===== src/rtl/instr_fetch_ctrl.sv =====
// Instruction fetch controller: preloads instruction memory while idle or halted,
// then fetches sequentially from pc with stall/branch handling until a halt word is fetched.
module instr_fetch_ctrl #(
    parameter logic [31:0] HALT_WORD = 32'h0000000C
) (
    input  logic        clk,
    input  logic        rst_n,
    input  logic        start,
    input  logic        load_valid,
    input  logic [7:0]  load_addr,
    input  logic [31:0] load_data,
    output logic        load_ready,
    output logic [31:0] imem_addr,
    output logic        imem_we,
    output logic [31:0] imem_wdata,
    input  logic [31:0] imem_rdata,
    input  logic        stall,
    input  logic        branch_taken,
    input  logic [31:0] branch_target,
    output logic [31:0] instr_out,
    output logic [31:0] pc_out,
    output logic        instr_valid,
    output logic        halted,
    output logic [1:0]  dbg_state
);

    typedef enum logic [1:0] {
        S_IDLE = 2'd0,
        S_RUN  = 2'd1,
        S_HALT = 2'd2
    } state_t;

    state_t      state;
    logic [31:0] pc;

    assign dbg_state = state;

    // Loader handshake: a word is written on any edge where load_valid is high
    // and load_ready is high; load_ready is high exactly when not running.
    always_comb begin
        load_ready = 1'b1;
        imem_we    = load_valid;
        imem_addr  = {22'b0, load_addr, 2'b00};
        imem_wdata = load_data;
        if (state == S_RUN) begin
            load_ready = 1'b0;
            imem_we    = 1'b0;
            imem_addr  = pc;
        end
    end

    always_ff @(posedge clk or negedge rst_n) begin
        if (!rst_n) begin
            state       <= S_IDLE;
            pc          <= 32'd0;
            instr_out   <= 32'd0;
            pc_out      <= 32'd0;
            instr_valid <= 1'b0;
            halted      <= 1'b0;
        end else begin
            case (state)
                S_IDLE, S_HALT: begin
                    // The halt word stays visible as valid for exactly one cycle.
                    if (state == S_HALT) instr_valid <= 1'b0;
                    if (start) begin
                        state       <= S_RUN;
                        pc          <= 32'd0;
                        instr_valid <= 1'b0;
                        halted      <= 1'b0;
                    end
                end
                S_RUN: begin
                    if (branch_taken) begin
                        pc          <= {branch_target[31:2], 2'b00};
                        instr_valid <= 1'b0;
                    end else if (!stall) begin
                        instr_out   <= imem_rdata;
                        pc_out      <= pc;
                        instr_valid <= 1'b1;
                        if (imem_rdata == HALT_WORD) begin
                            state  <= S_HALT;
                            halted <= 1'b1;
                        end else begin
                            pc <= pc + 32'd4;
                        end
                    end
                end
                default: state <= S_IDLE;
            endcase
        end
    end

endmodule


===== config.mk =====
export PLATFORM = asap7
export DESIGN_NAME = instr_fetch_ctrl
export DESIGN_NICKNAME = d
export VERILOG_FILES = /design/src/rtl/instr_fetch_ctrl.sv
export SDC_FILE = /design/constraint.sdc
export NUM_CORES = 1
export LEC_CHECK = 0
export BUFFER_PORTS_ARGS = -buffer_cell BUFx2_ASAP7_75t_R
export CAP_MARGIN = 20
export CORE_ASPECT_RATIO = 1.5
export CORE_MARGIN = 0.75
export CORE_UTILIZATION = 30
export CORNER = TC
export DETAILED_ROUTE_END_ITERATION = 7
export GPL_TIMING_DRIVEN = 0
export PLACE_DENSITY = 0.63
export SYNTH_ARGS = -nofsm -noshare
export SYNTH_HDL_FRONTEND = slang
export SYNTH_SLANG_ARGS = --single-unit

===== constraint.sdc =====
# times in ps, capacitances in fF
create_clock -name clk -period 820 [get_ports clk]
set_clock_uncertainty 5 [all_clocks]
set_input_delay 0 -clock clk [delete_from_list [all_inputs] [get_ports clk]]
set_output_delay 0 -clock clk [all_outputs]
set_load 2 [all_outputs]

Yosys cells after proc, flatten, opt, wreduce, memory -nomap -nowiden
Index checks and enable logic that the tools add are counted.
{"block": "word_totals", "register_bits": 100, "in_bits": 110, "out_inout_bits": 134, "wordCells": 50}
{"block": "classes", "addsub": 1, "eq_ne": 10, "muxes": 23, "n_bitwise": 2, "reduce_logical": 8}
{"op": "$mux 32", "n": 5}
{"op": "$pmux 32 s2", "n": 1}
{"op": "$add 32x3->32 const B", "n": 1}
{"op": "$eq 32x4->1 const B", "n": 1}
{"op": "$mux 1", "n": 10}
{"op": "$ne 3x3->1 const B", "n": 3}
{"op": "$mux 2", "n": 4}
{"op": "$reduce_and 4->1", "n": 2}
{"op": "$ne 2x2->1 const B", "n": 3}
{"op": "$reduce_and 3->1", "n": 2}
{"op": "$reduce_and 5->1", "n": 1}
{"op": "$pmux 1 s2", "n": 2}
{"op": "$pmux 2 s2", "n": 1}
{"op": "$eq 2x1->1 const B", "n": 1}
{"op": "$eq 2x2->1 const B", "n": 1}
{"op": "$logic_not 2->1", "n": 1}
{"op": "$ne 2x1->1 const B", "n": 1}
{"op": "$not 1->1", "n": 2}
{"op": "$reduce_bool 2->1", "n": 1}
{"op": "$reduce_or 2->1", "n": 1}

Logic depth before layout (Yosys ltp)
Gate-level depths: netlist (run 1).
{"block": "depth", "word_depth": 5, "ltp_mapped": 8, "depth_no_buf": 6}

Worst setup path after synthesis (run 1)
Ideal clock, no wire load.
{"block": "synth_path", "path_kind": "register to register", "from": "register pc[4]", "to": "register pc[25]", "setup_ps": 21.6, "arrival_time_ps": 304.2, "t_required_ps": 793.4, "setup_slack_ps": 489.1, "stages_incl_launch_ff": 8, "n_path_buf": 1, "synth_period_minus_slack_ps": 330.9, "cell_sequence": "DFFASRHQNx1 -> OR4x1 -> OR3x1 -> BUFx6f -> OR4x1 -> OR4x1 -> OAI21x1 -> AO32x1"}
{"block": "synth_via", "elab_chain_cells": 5}
{"item": "from (decl)", "line": "34", "source": "logic [31:0] pc;"}
{"item": "from (signal assigned)", "line": "74", "source": "pc <= {branch_target[31:2], 2'b00};"}
{"item": "from (signal assigned)", "line": "84", "source": "pc <= pc + 32'd4;"}
{"item": "$add 32x3->32", "line": "84"}
{"item": "$mux 32", "line": "80", "source": "if (imem_rdata == HALT_WORD) begin"}
{"item": "$mux 32", "line": "76", "source": "end else if (!stall) begin"}
{"item": "$mux 32", "line": "73", "source": "if (branch_taken) begin"}
{"item": "$pmux 32 s2", "line": "61", "source": "case (state)"}
Every way passes these cells. The select of a mux whose other input is x is not followed.
A chain may end at the register's enable or synchronous reset.

Worst setup path after layout (run 1)
{"block": "layout_path", "from": "register state[0], in the netlist dbg_state[0]", "to": "output imem_addr[7]"}
{"block": "layout_via", "elab_chain_cells": 2}
{"item": "from (decl)", "line": "33", "source": "state_t state;"}
{"item": "from (signal assigned)", "line": "54", "source": "state <= S_IDLE;"}
{"item": "from (signal assigned)", "line": "66", "source": "state <= S_RUN;"}
{"item": "from (signal assigned)", "line": "81", "source": "state <= S_HALT;"}
{"item": "$eq 2x1->1", "line": "45", "source": "if (state == S_RUN) begin"}
{"item": "$mux 32", "line": "45"}
{"item": "to (decl)", "line": "13", "source": "output logic [31:0] imem_addr,"}
Every way passes these cells.

==> results_dict.tcl, run 1 <==
set metrics [dict create \
    worstReg2RegEnd "pc[31]$_DFFE_PN0P_" \
    clkSinkCount 96 \
    yosysWarnings 1 \
    tightest_slew_ps 120.0 \
    die-area_um2 327.0 \
    slew_violations 0 \
    cap_violations 0 \
    track_usage_pct 9.893 \
    postCtsSetupBuffers 0 \
    slew-limit-headroom_pct 62.49 \
    power_leakage_uw 0.08817 \
    ctsResizeCount 0 \
    cts_tree "built" \
    dr.pass1.iters 4 \
    hold_class "primary input to flop" \
    synthCells 647 \
    path_class "flop to output port" \
    cp-end-kind "output port" \
    core-area_um2 269.7 \
    fin_nets 1275 \
    gr-usage-m3_pct 22.22 \
    dr_wl_m3_mm 1.406 \
    clk_pin_slew_ps 29 \
    synthToLayoutAreaGrowth_pct 50.02 \
    dpl.cell_count 1100 \
    fin_cells 1317 \
    netlist_area_um2 82.23 \
    insertion_delay_ps 69 \
    regArea_um2 36.39 \
    cp_max_fo 10 \
    port_buffers 205 \
    synth_cell_types 30 \
    ir_worst_vdd_mv 0.9912 \
    hold_buffers 202 \
    drc_errors 0 \
    setup_viol 0 \
    gr-usage-m4_pct 2.751 \
    reg2regPathDepth 9 \
    ys_ff_latch 96 \
    cts_max_level 3 \
    final_antenna_net_count 0 \
    root_buffer "BUFx4" \
    syn_avg_cell_area_um2 0.1271 \
    hold_viol_final 0 \
    drive_gt1_share_pct 48.16 \
    wl_per_cell_um 2.020 \
    clkPwrFrac_pct 20.3 \
    vias_per_cell 6.235 \
    crit_start "dbg_state[0]$_DFFE_PN0P_" \
    rows 74 \
    grt-busiest-layer "M3" \
    fmax_mhz 2344 \
    numCtsBuffers 9 \
    cts_buffer_depth 2 \
    first_global_vias 7839 \
    r2r_start "pc[4]$_DFFE_PN0P_" \
    multi_input_area_um2 34.89 \
    p_int_uw 300.2 \
    r2r_slack_ps 439 \
    hpwl_mm 1.966 \
    start_kind "flop" \
    power_frac_seq_pct 36.5 \
    cp-endpoint "imem_addr[7]" \
    powerDensity_nw_per_um2 3780 \
    diodes 0 \
    gp_congestion 0.5824 \
    ios 244 \
    dieWidth_um 15.02 \
    swShare_pct 35.60 \
    drt_iter0_drc 199 \
    fillers 1475 \
    p_sw_uw 166.0 \
    design_power_total_uw 466.3 \
    cp.required_ps 815 \
    fin_crit_sh_pct 52.04 \
    crit_arrival_ps 422 \
    comb_power_share_pct 43.2 \
    drt_wl_total_mm 2.660 \
    m2_length_um 878 \
    grt_use_m2_pct 19.20 \
    start_util_pct 30.49 \
    grt_pass1_wl_mm 4.020 \
    grt_max_degree 43 \
    wl_m4_um 250 \
    ys_seq_area_share_pct 44.26 \
    outcome "finished, final reports clean" \
    vias 8211 \
    tns_ps 0 \
    rsz0062_at_grt "false" \
    grt-ovfl-total 0 \
    min_period_ps 426.7 \
    die_h_um 21.78 \
]
-- Yosys cell counts (all sizes together) --
master | n | area, um2
INV | 106 | 4.636
DFFASRHQN | 96 | 36.39
BUF | 84 | 6.226
AO21 | 67 | 5.861
AND3 | 64 | 5.599
OR3 | 37 | 3.237
OA21 | 35 | 3.572
OR4 | 27 | 2.756
AO32 | 25 | 2.916
NOR2 | 24 | 2.100
NAND2 | 21 | 1.837
OR5 | 10 | 1.166
AND2 | 8 | 0.6998
OAI21 | 7 | 0.8165
OR2 | 6 | 0.5249
AO22 | 4 | 0.5249
AOI21 | 4 | 0.4666
AOI22 | 4 | 0.5832
OAI22 | 4 | 0.5832
AND4 | 3 | 0.3062
OA211 | 3 | 0.3499
NOR3 | 2 | 0.3208
AO221 | 1 | 0.1458
OA22 | 1 | 0.1458
OA31 | 1 | 0.2187
TIEHI | 1 | 0.04374
TIELO | 1 | 0.04374
XNOR2 | 1 | 0.1604
-- registers in the layout (all words and copies together), names as in the netlist --
name and cells:
dbg_state 2, pc 30, instr_valid 1, pc_out 30, halted 1, instr_out 32
-- logic make-up after synthesis --
kind of cell	Yosys count	share of synthesized area [%]
AND/OR/NAND/NOR	202	22.55
buffers and inverters	190	13.21
AO/OA/AOI/OAI	156	19.68
flip-flops	96	44.26
other	2	0.1064
XOR/XNOR	1	0.1950
-- worst max-delay path, stage by stage, from the launching register on --
cell and delay (ps):
DFFASRHQNx1 76, INVx1 18, BUFx2 35, AND2x2 29, BUFx2 33, INVx1 49, BUFx2 54, AO21x1 30
BUFx2 22
-- per-layer routing --
layer	part of all wire, %	vias to the layer above
M6	0.075	0
M5	4.6	2
M3	53	602
M7	0	-
M2	33	4366
M4	9.4	136
M1	-	3105
-- worst min path at each step --
stage | end | from | cells after the start | slack, ps
2_1_floorplan | dbg_state[0]$_DFFE_PN0P_ | rst_n | 0 | -26
3_3_place_gp | pc[6]$_DFFE_PN0P_ | branch_target[6] | 3 | 18
3_5_place_dp | pc_out[16]$_DFFE_PN0P_ | rst_n | 1 | 7
4_1_cts | instr_out[2]$_DFFE_PN0P_ | imem_rdata[2] | 6 | 0.8
5_1_grt | instr_out[30]$_DFFE_PN0P_ | imem_rdata[30] | 6 | 0.4
6_report | pc[25]$_DFFE_PN0P_ | branch_target[25] | 7 | 6
-- cell usage in the layout, fill, tap and decap left out, types with 25 or more instances in the layout --
cell type,instances
AND3x1,64
AO21x1,67
AO32x1,25
BUFx2,487
DFFASRHQNx1,96
INVx1,106
OA21x2,35
OR3x1,37
OR4x1,27
TIEHIx1,96
-- final cells by class --
type                    count  share of cell area, %
clock buffers              15                  1.690
multi-input cells         359                  28.28
flip-flops and latches     96                  29.50
inverters                 106                  3.758
tie cells                 100                  3.546
repair buffers            409                  24.68
plain buffers              84                  5.047
well taps                 148                  3.498
-- power by group through the flow --
stage | registers (uW) | clock network (uW) | logic, uW
floorplan | 171 | 0 | 121
global placement | 174 | 0 | 182
detailed placement | 174 | 0 | 184
CTS | 170 | 96.4 | 202
global route | 172 | 101 | 211
finish | 170 | 94.9 | 201
-- per-stage QoR --
| step | util (%) | hold WS (ps) | area, um2 | worst slack (ps) |
|---|---|---|---|---|
| after global routing | 45.74 | 0.3825 | 123.4 | 374.5 |
| final | 45.74 | 5.774 | 123.4 | 393.3 |
| after floorplan | - | -26.16 | 86.52 | 489.1 |
| after global placement | 39.22 | 18.03 | 105.8 | 464.3 |
| after detailed placement | 39.50 | 6.806 | 106.6 | 465.1 |
| after CTS | 45.74 | 0.8013 | 123.4 | 392.7 |
Power figures use the tool's default switching activity.
==> run 2: changes to the inputs <==
==> constraint.sdc (replaced) <==
# times in ps, capacitances in fF
create_clock -name clk -period 400 [get_ports clk]
set_clock_uncertainty 5 [all_clocks]
set_input_delay 0 -clock clk [delete_from_list [all_inputs] [get_ports clk]]
set_output_delay 0 -clock clk [all_outputs]
set_load 2 [all_outputs]
==> results_dict.tcl, run 2 (synthesis gave the netlist of run 1 again) <==
set metrics [dict create \
    outcome "finished, final reports clean" \
    grt-ovfl-total 0 \
    worst_slack_ps 18.90 \
    drt_iter0_drc 193 \
    drc_errors 0 \
    final_cell_mix "BUFx2, INVx1, DFFASRHQNx1, TIEHIx1, AO21x1" \
    fin_util_pct 45.72 \
    start_kind "flop" \
    final_common_cell "BUFx2" \
    hold_viol_final 0 \
    design_power_total_uw 956.9 \
    cp_max_fo 10 \
    top_register "instr_out" \
    cp-end-kind "flop" \
    setup_viol 0 \
    power_leakage_uw 0.08814 \
    fmax_mhz 2624 \
    grt_pass1_wl_mm 4.011 \
    numCtsBuffers 9 \
    crit_start "pc[4]$_DFFE_PN0P_" \
    min_period_ps 381.1 \
    ios 244 \
    tns_ps 0 \
    diodes 0 \
    cts_buffer_depth 2 \
    largest_register_ffs 32 \
    fin_crit_sh_pct 95.28 \
    tightest_slew_ps 123.6 \
    clk_pin_slew_ps 29 \
    cts_tree "built" \
    slew-limit-headroom_pct 61.36 \
    powerDensity_nw_per_um2 7759 \
    hp-start "branch_target[25]" \
    drive_gt1_share_pct 48.20 \
    multi_input_area_um2 34.89 \
    grt_max_degree 43 \
    cts_max_level 3 \
    reg2regPathDepth 9 \
    worstReg2RegEnd "pc[31]$_DFFE_PN0P_" \
    first_global_vias 7837 \
    core-area_um2 269.7 \
    r2r_slack_ps 19 \
    gp_congestion 0.5824 \
    cp.required_ps 450 \
    die-area_um2 327.0 \
    insertion_delay_ps 70 \
    dieWidth_um 15.02 \
    whs_path_depth 7 \
    hold_class "primary input to flop" \
    place_worst_setup_slack_ps 45.05 \
    slew_violations 0 \
    hpwl_mm 1.966 \
    track_usage_pct 9.862 \
    crit_arrival_ps 431 \
    port_buffers 205 \
    die_h_um 21.78 \
    path_class "flop to flop" \
    rows 74 \
    wl_per_cell_um 2.019 \
    ir_worst_vdd_mv 2.050 \
    final_antenna_net_count 0 \
    dr.pass1.iters 4 \
    root_buffer "BUFx4" \
    top_regs "instr_out x32, pc x30, pc_out x30" \
    r2r_start "pc[4]$_DFFE_PN0P_" \
    cap_violations 0 \
    rsz0062_at_grt "false" \
    drt_wl_total_mm 2.657 \
    fin_nets 1274 \
    clkSinkCount 96 \
    vias_per_cell 6.260 \
    vias 8238 \
    synthToLayoutAreaGrowth_pct 49.97 \
    start_util_pct 30.49 \
    fillers 1472 \
    holdPathEnd "pc[25]$_DFFE_PN0P_" \
    regArea_um2 36.39 \
]
-- run 2: cell types whose count changed in the layout (fill, tap and decap cells not counted), sizes merged --
cell and change:
BUF -1
-- run 2: repair_timing --
action	4_1_cts	5_1_grt
resized for setup	1	1
endpoints found under the setup margin	10	4
endpoints found under the hold margin	164	0
hold buffers	202	0
cloned	0	0
setup buffers	0	0
-- run 2: per-stage QoR --
| step | cell area [um2] | hold slack, ps | std cells |
|---|---|---|---|
| 6_report | 123.3 | 5.199 | 1316 |
| 3_5_place_dp | 106.6 | 6.806 | 1100 |
| 5_1_grt | 123.3 | 0.3825 | 1316 |
| 4_1_cts | 123.3 | 0.8013 | 1316 |
| 3_3_place_gp | 105.8 | 18.03 | 1098 |
| 2_1_floorplan | 86.52 | -26.16 | 745 |
-- run 2: per-layer routing --
layer / vias to the layer above / global-route usage [%] / wire (um)
M1: 3103 / - / -
M2: 4409 / 19.07 / 879
M3: 588 / 22.19 / 1401
M4: 136 / 2.751 / 253
M5: 2 / 3.791 / 122
M6: 0 / 0 / 0
M7: - / 0 / 0
-- run 2: worst max-delay path by stage --
| stage | to | slack (ps) |
|---|---|---|
| after floorplan | pc[25]$_DFFE_PN0P_ | 69 |
| after global placement | pc[25]$_DFFE_PN0P_ | 44 |
| after detailed placement | pc[25]$_DFFE_PN0P_ | 45 |
| after CTS | imem_addr[7] | 16 |
| after global routing | pc[31]$_DFFE_PN0P_ | 6 |
| final | pc[31]$_DFFE_PN0P_ | 19 |
-- run 2: final cells by class --
type | instances | share of cell area, %
flip-flops and latches | 96 | 29.51
multi-input cells | 359 | 28.29
repair buffers | 409 | 24.69
plain buffers | 83 | 4.989
inverters | 106 | 3.783
tie cells | 100 | 3.547
well taps | 148 | 3.500
clock buffers | 15 | 1.691
-- run 2: where the power goes --
group | switching (uW) | internal, uW
sequential | 33.2 | 316
clock | 96.8 | 99.0
combinational | 212 | 201
-- run 2: worst max-delay path, cell delays in order (launching register included) --
cell and delay, ps:
DFFASRHQNx1 87, OR4x1 55, OR3x1 39, BUFx6f 25, OR5x1 55, INVx1 15, AO32x1 25, BUFx2 18
AO32x1 23, BUFx2 18
==> run 3: changes to the inputs <==
==> constraint.sdc (replaced) <==
# times in ps, capacitances in fF
create_clock -name clk -period 400 [get_ports clk]
set_clock_uncertainty 5 [all_clocks]
set_input_delay 60 -clock clk [delete_from_list [all_inputs] [get_ports clk]]
set_output_delay 60 -clock clk [all_outputs]
set_load 2 [all_outputs]
==> results_dict.tcl, run 3 (synthesis gave the netlist of run 1 again) <==
set metrics [dict create \
    rsz0062_at_grt "false" \
    cap_violations 0 \
    grt_pass1_wl_mm 3.738 \
    cp-end-kind "output port" \
    core-area_um2 269.7 \
    ios 244 \
    synthToLayoutAreaGrowth_pct 32.77 \
    dieWidth_um 15.02 \
    first_global_vias 6923 \
    grt_max_degree 43 \
    insertion_delay_ps 69 \
    fillers 1487 \
    dpl.cell_count 1100 \
    hpwl_mm 1.966 \
    vias 7373 \
    drt_iter0_drc 153 \
    dr_wl_m3_mm 1.313 \
    cts_max_level 3 \
    m2_length_um 847 \
    clk_pin_slew_ps 28 \
    root_buffer "BUFx4" \
    numCtsBuffers 9 \
    die_h_um 21.78 \
    min_period_ps 380.3 \
    tightest_slew_ps 86.77 \
    multi_input_area_um2 34.95 \
    dr.pass1.iters 3 \
    diodes 0 \
    rows 74 \
    drt_wl_total_mm 2.530 \
    hold_viol_final 0 \
    fin_nets 1078 \
    grt-ovfl-total 0 \
    cp.required_ps 335 \
    die-area_um2 327.0 \
    start_kind "flop" \
    fin_cells 1120 \
    slew-limit-headroom_pct 72.88 \
    ir_worst_vdd_mv 2.069 \
    setup_viol 0 \
    fmax_mhz 2629 \
    cp_max_fo 11 \
    cts_tree "built" \
    drive_gt1_share_pct 37.76 \
    top_regs "instr_out x32, pc x30, pc_out x30" \
    tns_ps 0 \
    final_cell_mix "BUFx2, INVx1, DFFASRHQNx1, TIEHIx1, AO21x1" \
    regArea_um2 36.39 \
    power_leakage_uw 0.07349 \
    top_register "instr_out" \
    cts_buffer_depth 2 \
    wl_m4_um 248 \
    vias_per_cell 6.583 \
    clkSinkCount 96 \
    fin_crit_sh_pct 95.09 \
    largest_register_ffs 32 \
    final_antenna_net_count 0 \
    gp_congestion 0.5824 \
    start_util_pct 30.49 \
    port_buffers 205 \
    drc_errors 0 \
    outcome "finished, final reports clean" \
    powerDensity_nw_per_um2 8427 \
    path_class "flop to output port" \
    wl_per_cell_um 2.259 \
    whs_ps 14.89 \
    final_common_cell "BUFx2" \
    hold_class "primary input to flop" \
    track_usage_pct 9.347 \
    slew_violations 0 \
    crit_arrival_ps 315 \
]
## run 3: worst paths after layout
kind	from	endpoint	slack [ps]	depth (start not counted)
max in group asynchronous	rst_n	pc_out[29]$_DFFE_PN0P_	277	4
min in group asynchronous	rst_n	pc_out[16]$_DFFE_PN0P_	19	3
hold reg to reg	instr_out[13]$_DFFE_PN0P_	instr_out[13]$_DFFE_PN0P_	64	2
hold / removal	imem_rdata[2]	instr_out[2]$_DFFE_PN0P_	15	3
setup reg to reg	pc[4]$_DFFE_PN0P_	pc[25]$_DFFE_PN0P_	42	7
setup / recovery	dbg_state[0]$_DFFE_PN0P_	imem_addr[7]	20	7
## run 3: timing repair
action / in CTS / in global routing
setup buffers: 1 / 0
pin swaps: 0 / 1
hold buffers: 3 / 2
setup endpoints to repair: 14 / 4
endpoints found under the hold margin: 23 / 3
resized for setup: 6 / 1
## run 3: layout make-up
| type | instances | area share, % |
|---|---|---|
| multi-input combinational | 359 | 32.01 |
| timing repair buffer | 213 | 14.81 |
| sequential | 96 | 33.33 |
| tie | 100 | 4.006 |
| clock buffer | 15 | 1.910 |
| tap | 148 | 3.953 |
| buffer | 83 | 5.689 |
| inverter | 106 | 4.287 |
## run 3: power by group
group	total [uW]	internal (uW)	switching, uW
Combinational	377	175	202
Sequential	348	316	32.8
Clock	195	99.0	95.7
## run 3: critical path, stage by stage (launching register included)
cell	delay (ps)
DFFASRHQNx1	65
INVx1	16
BUFx3	29
AND2x4	33
INVx4	19
BUFx4f	32
AO21x1	25
BUFx2	22
## run 3: per-layer routing
metal / track usage [%] / part of all wire, %
M2: 18.20 / 33
M3: 20.36 / 52
M4: 3.137 / 9.8
M5: 3.816 / 4.8
M6: 0 / 0
M7: 0 / 0
## run 3: metrics by stage
step / util (%) / setup WS (ps) / area (um2) / power (uW)
CTS: 40.42 / 8.706 / 109.0 / 925.5
global placement: 39.22 / -3.602 / 105.8 / 728.7
floorplan: - / 56.29 / 86.52 / 599.5
detailed placement: 39.50 / -5.655 / 106.6 / 732.7
global route: 40.48 / 5.976 / 109.2 / 954.2
finish: 40.48 / 19.65 / 109.2 / 920.0
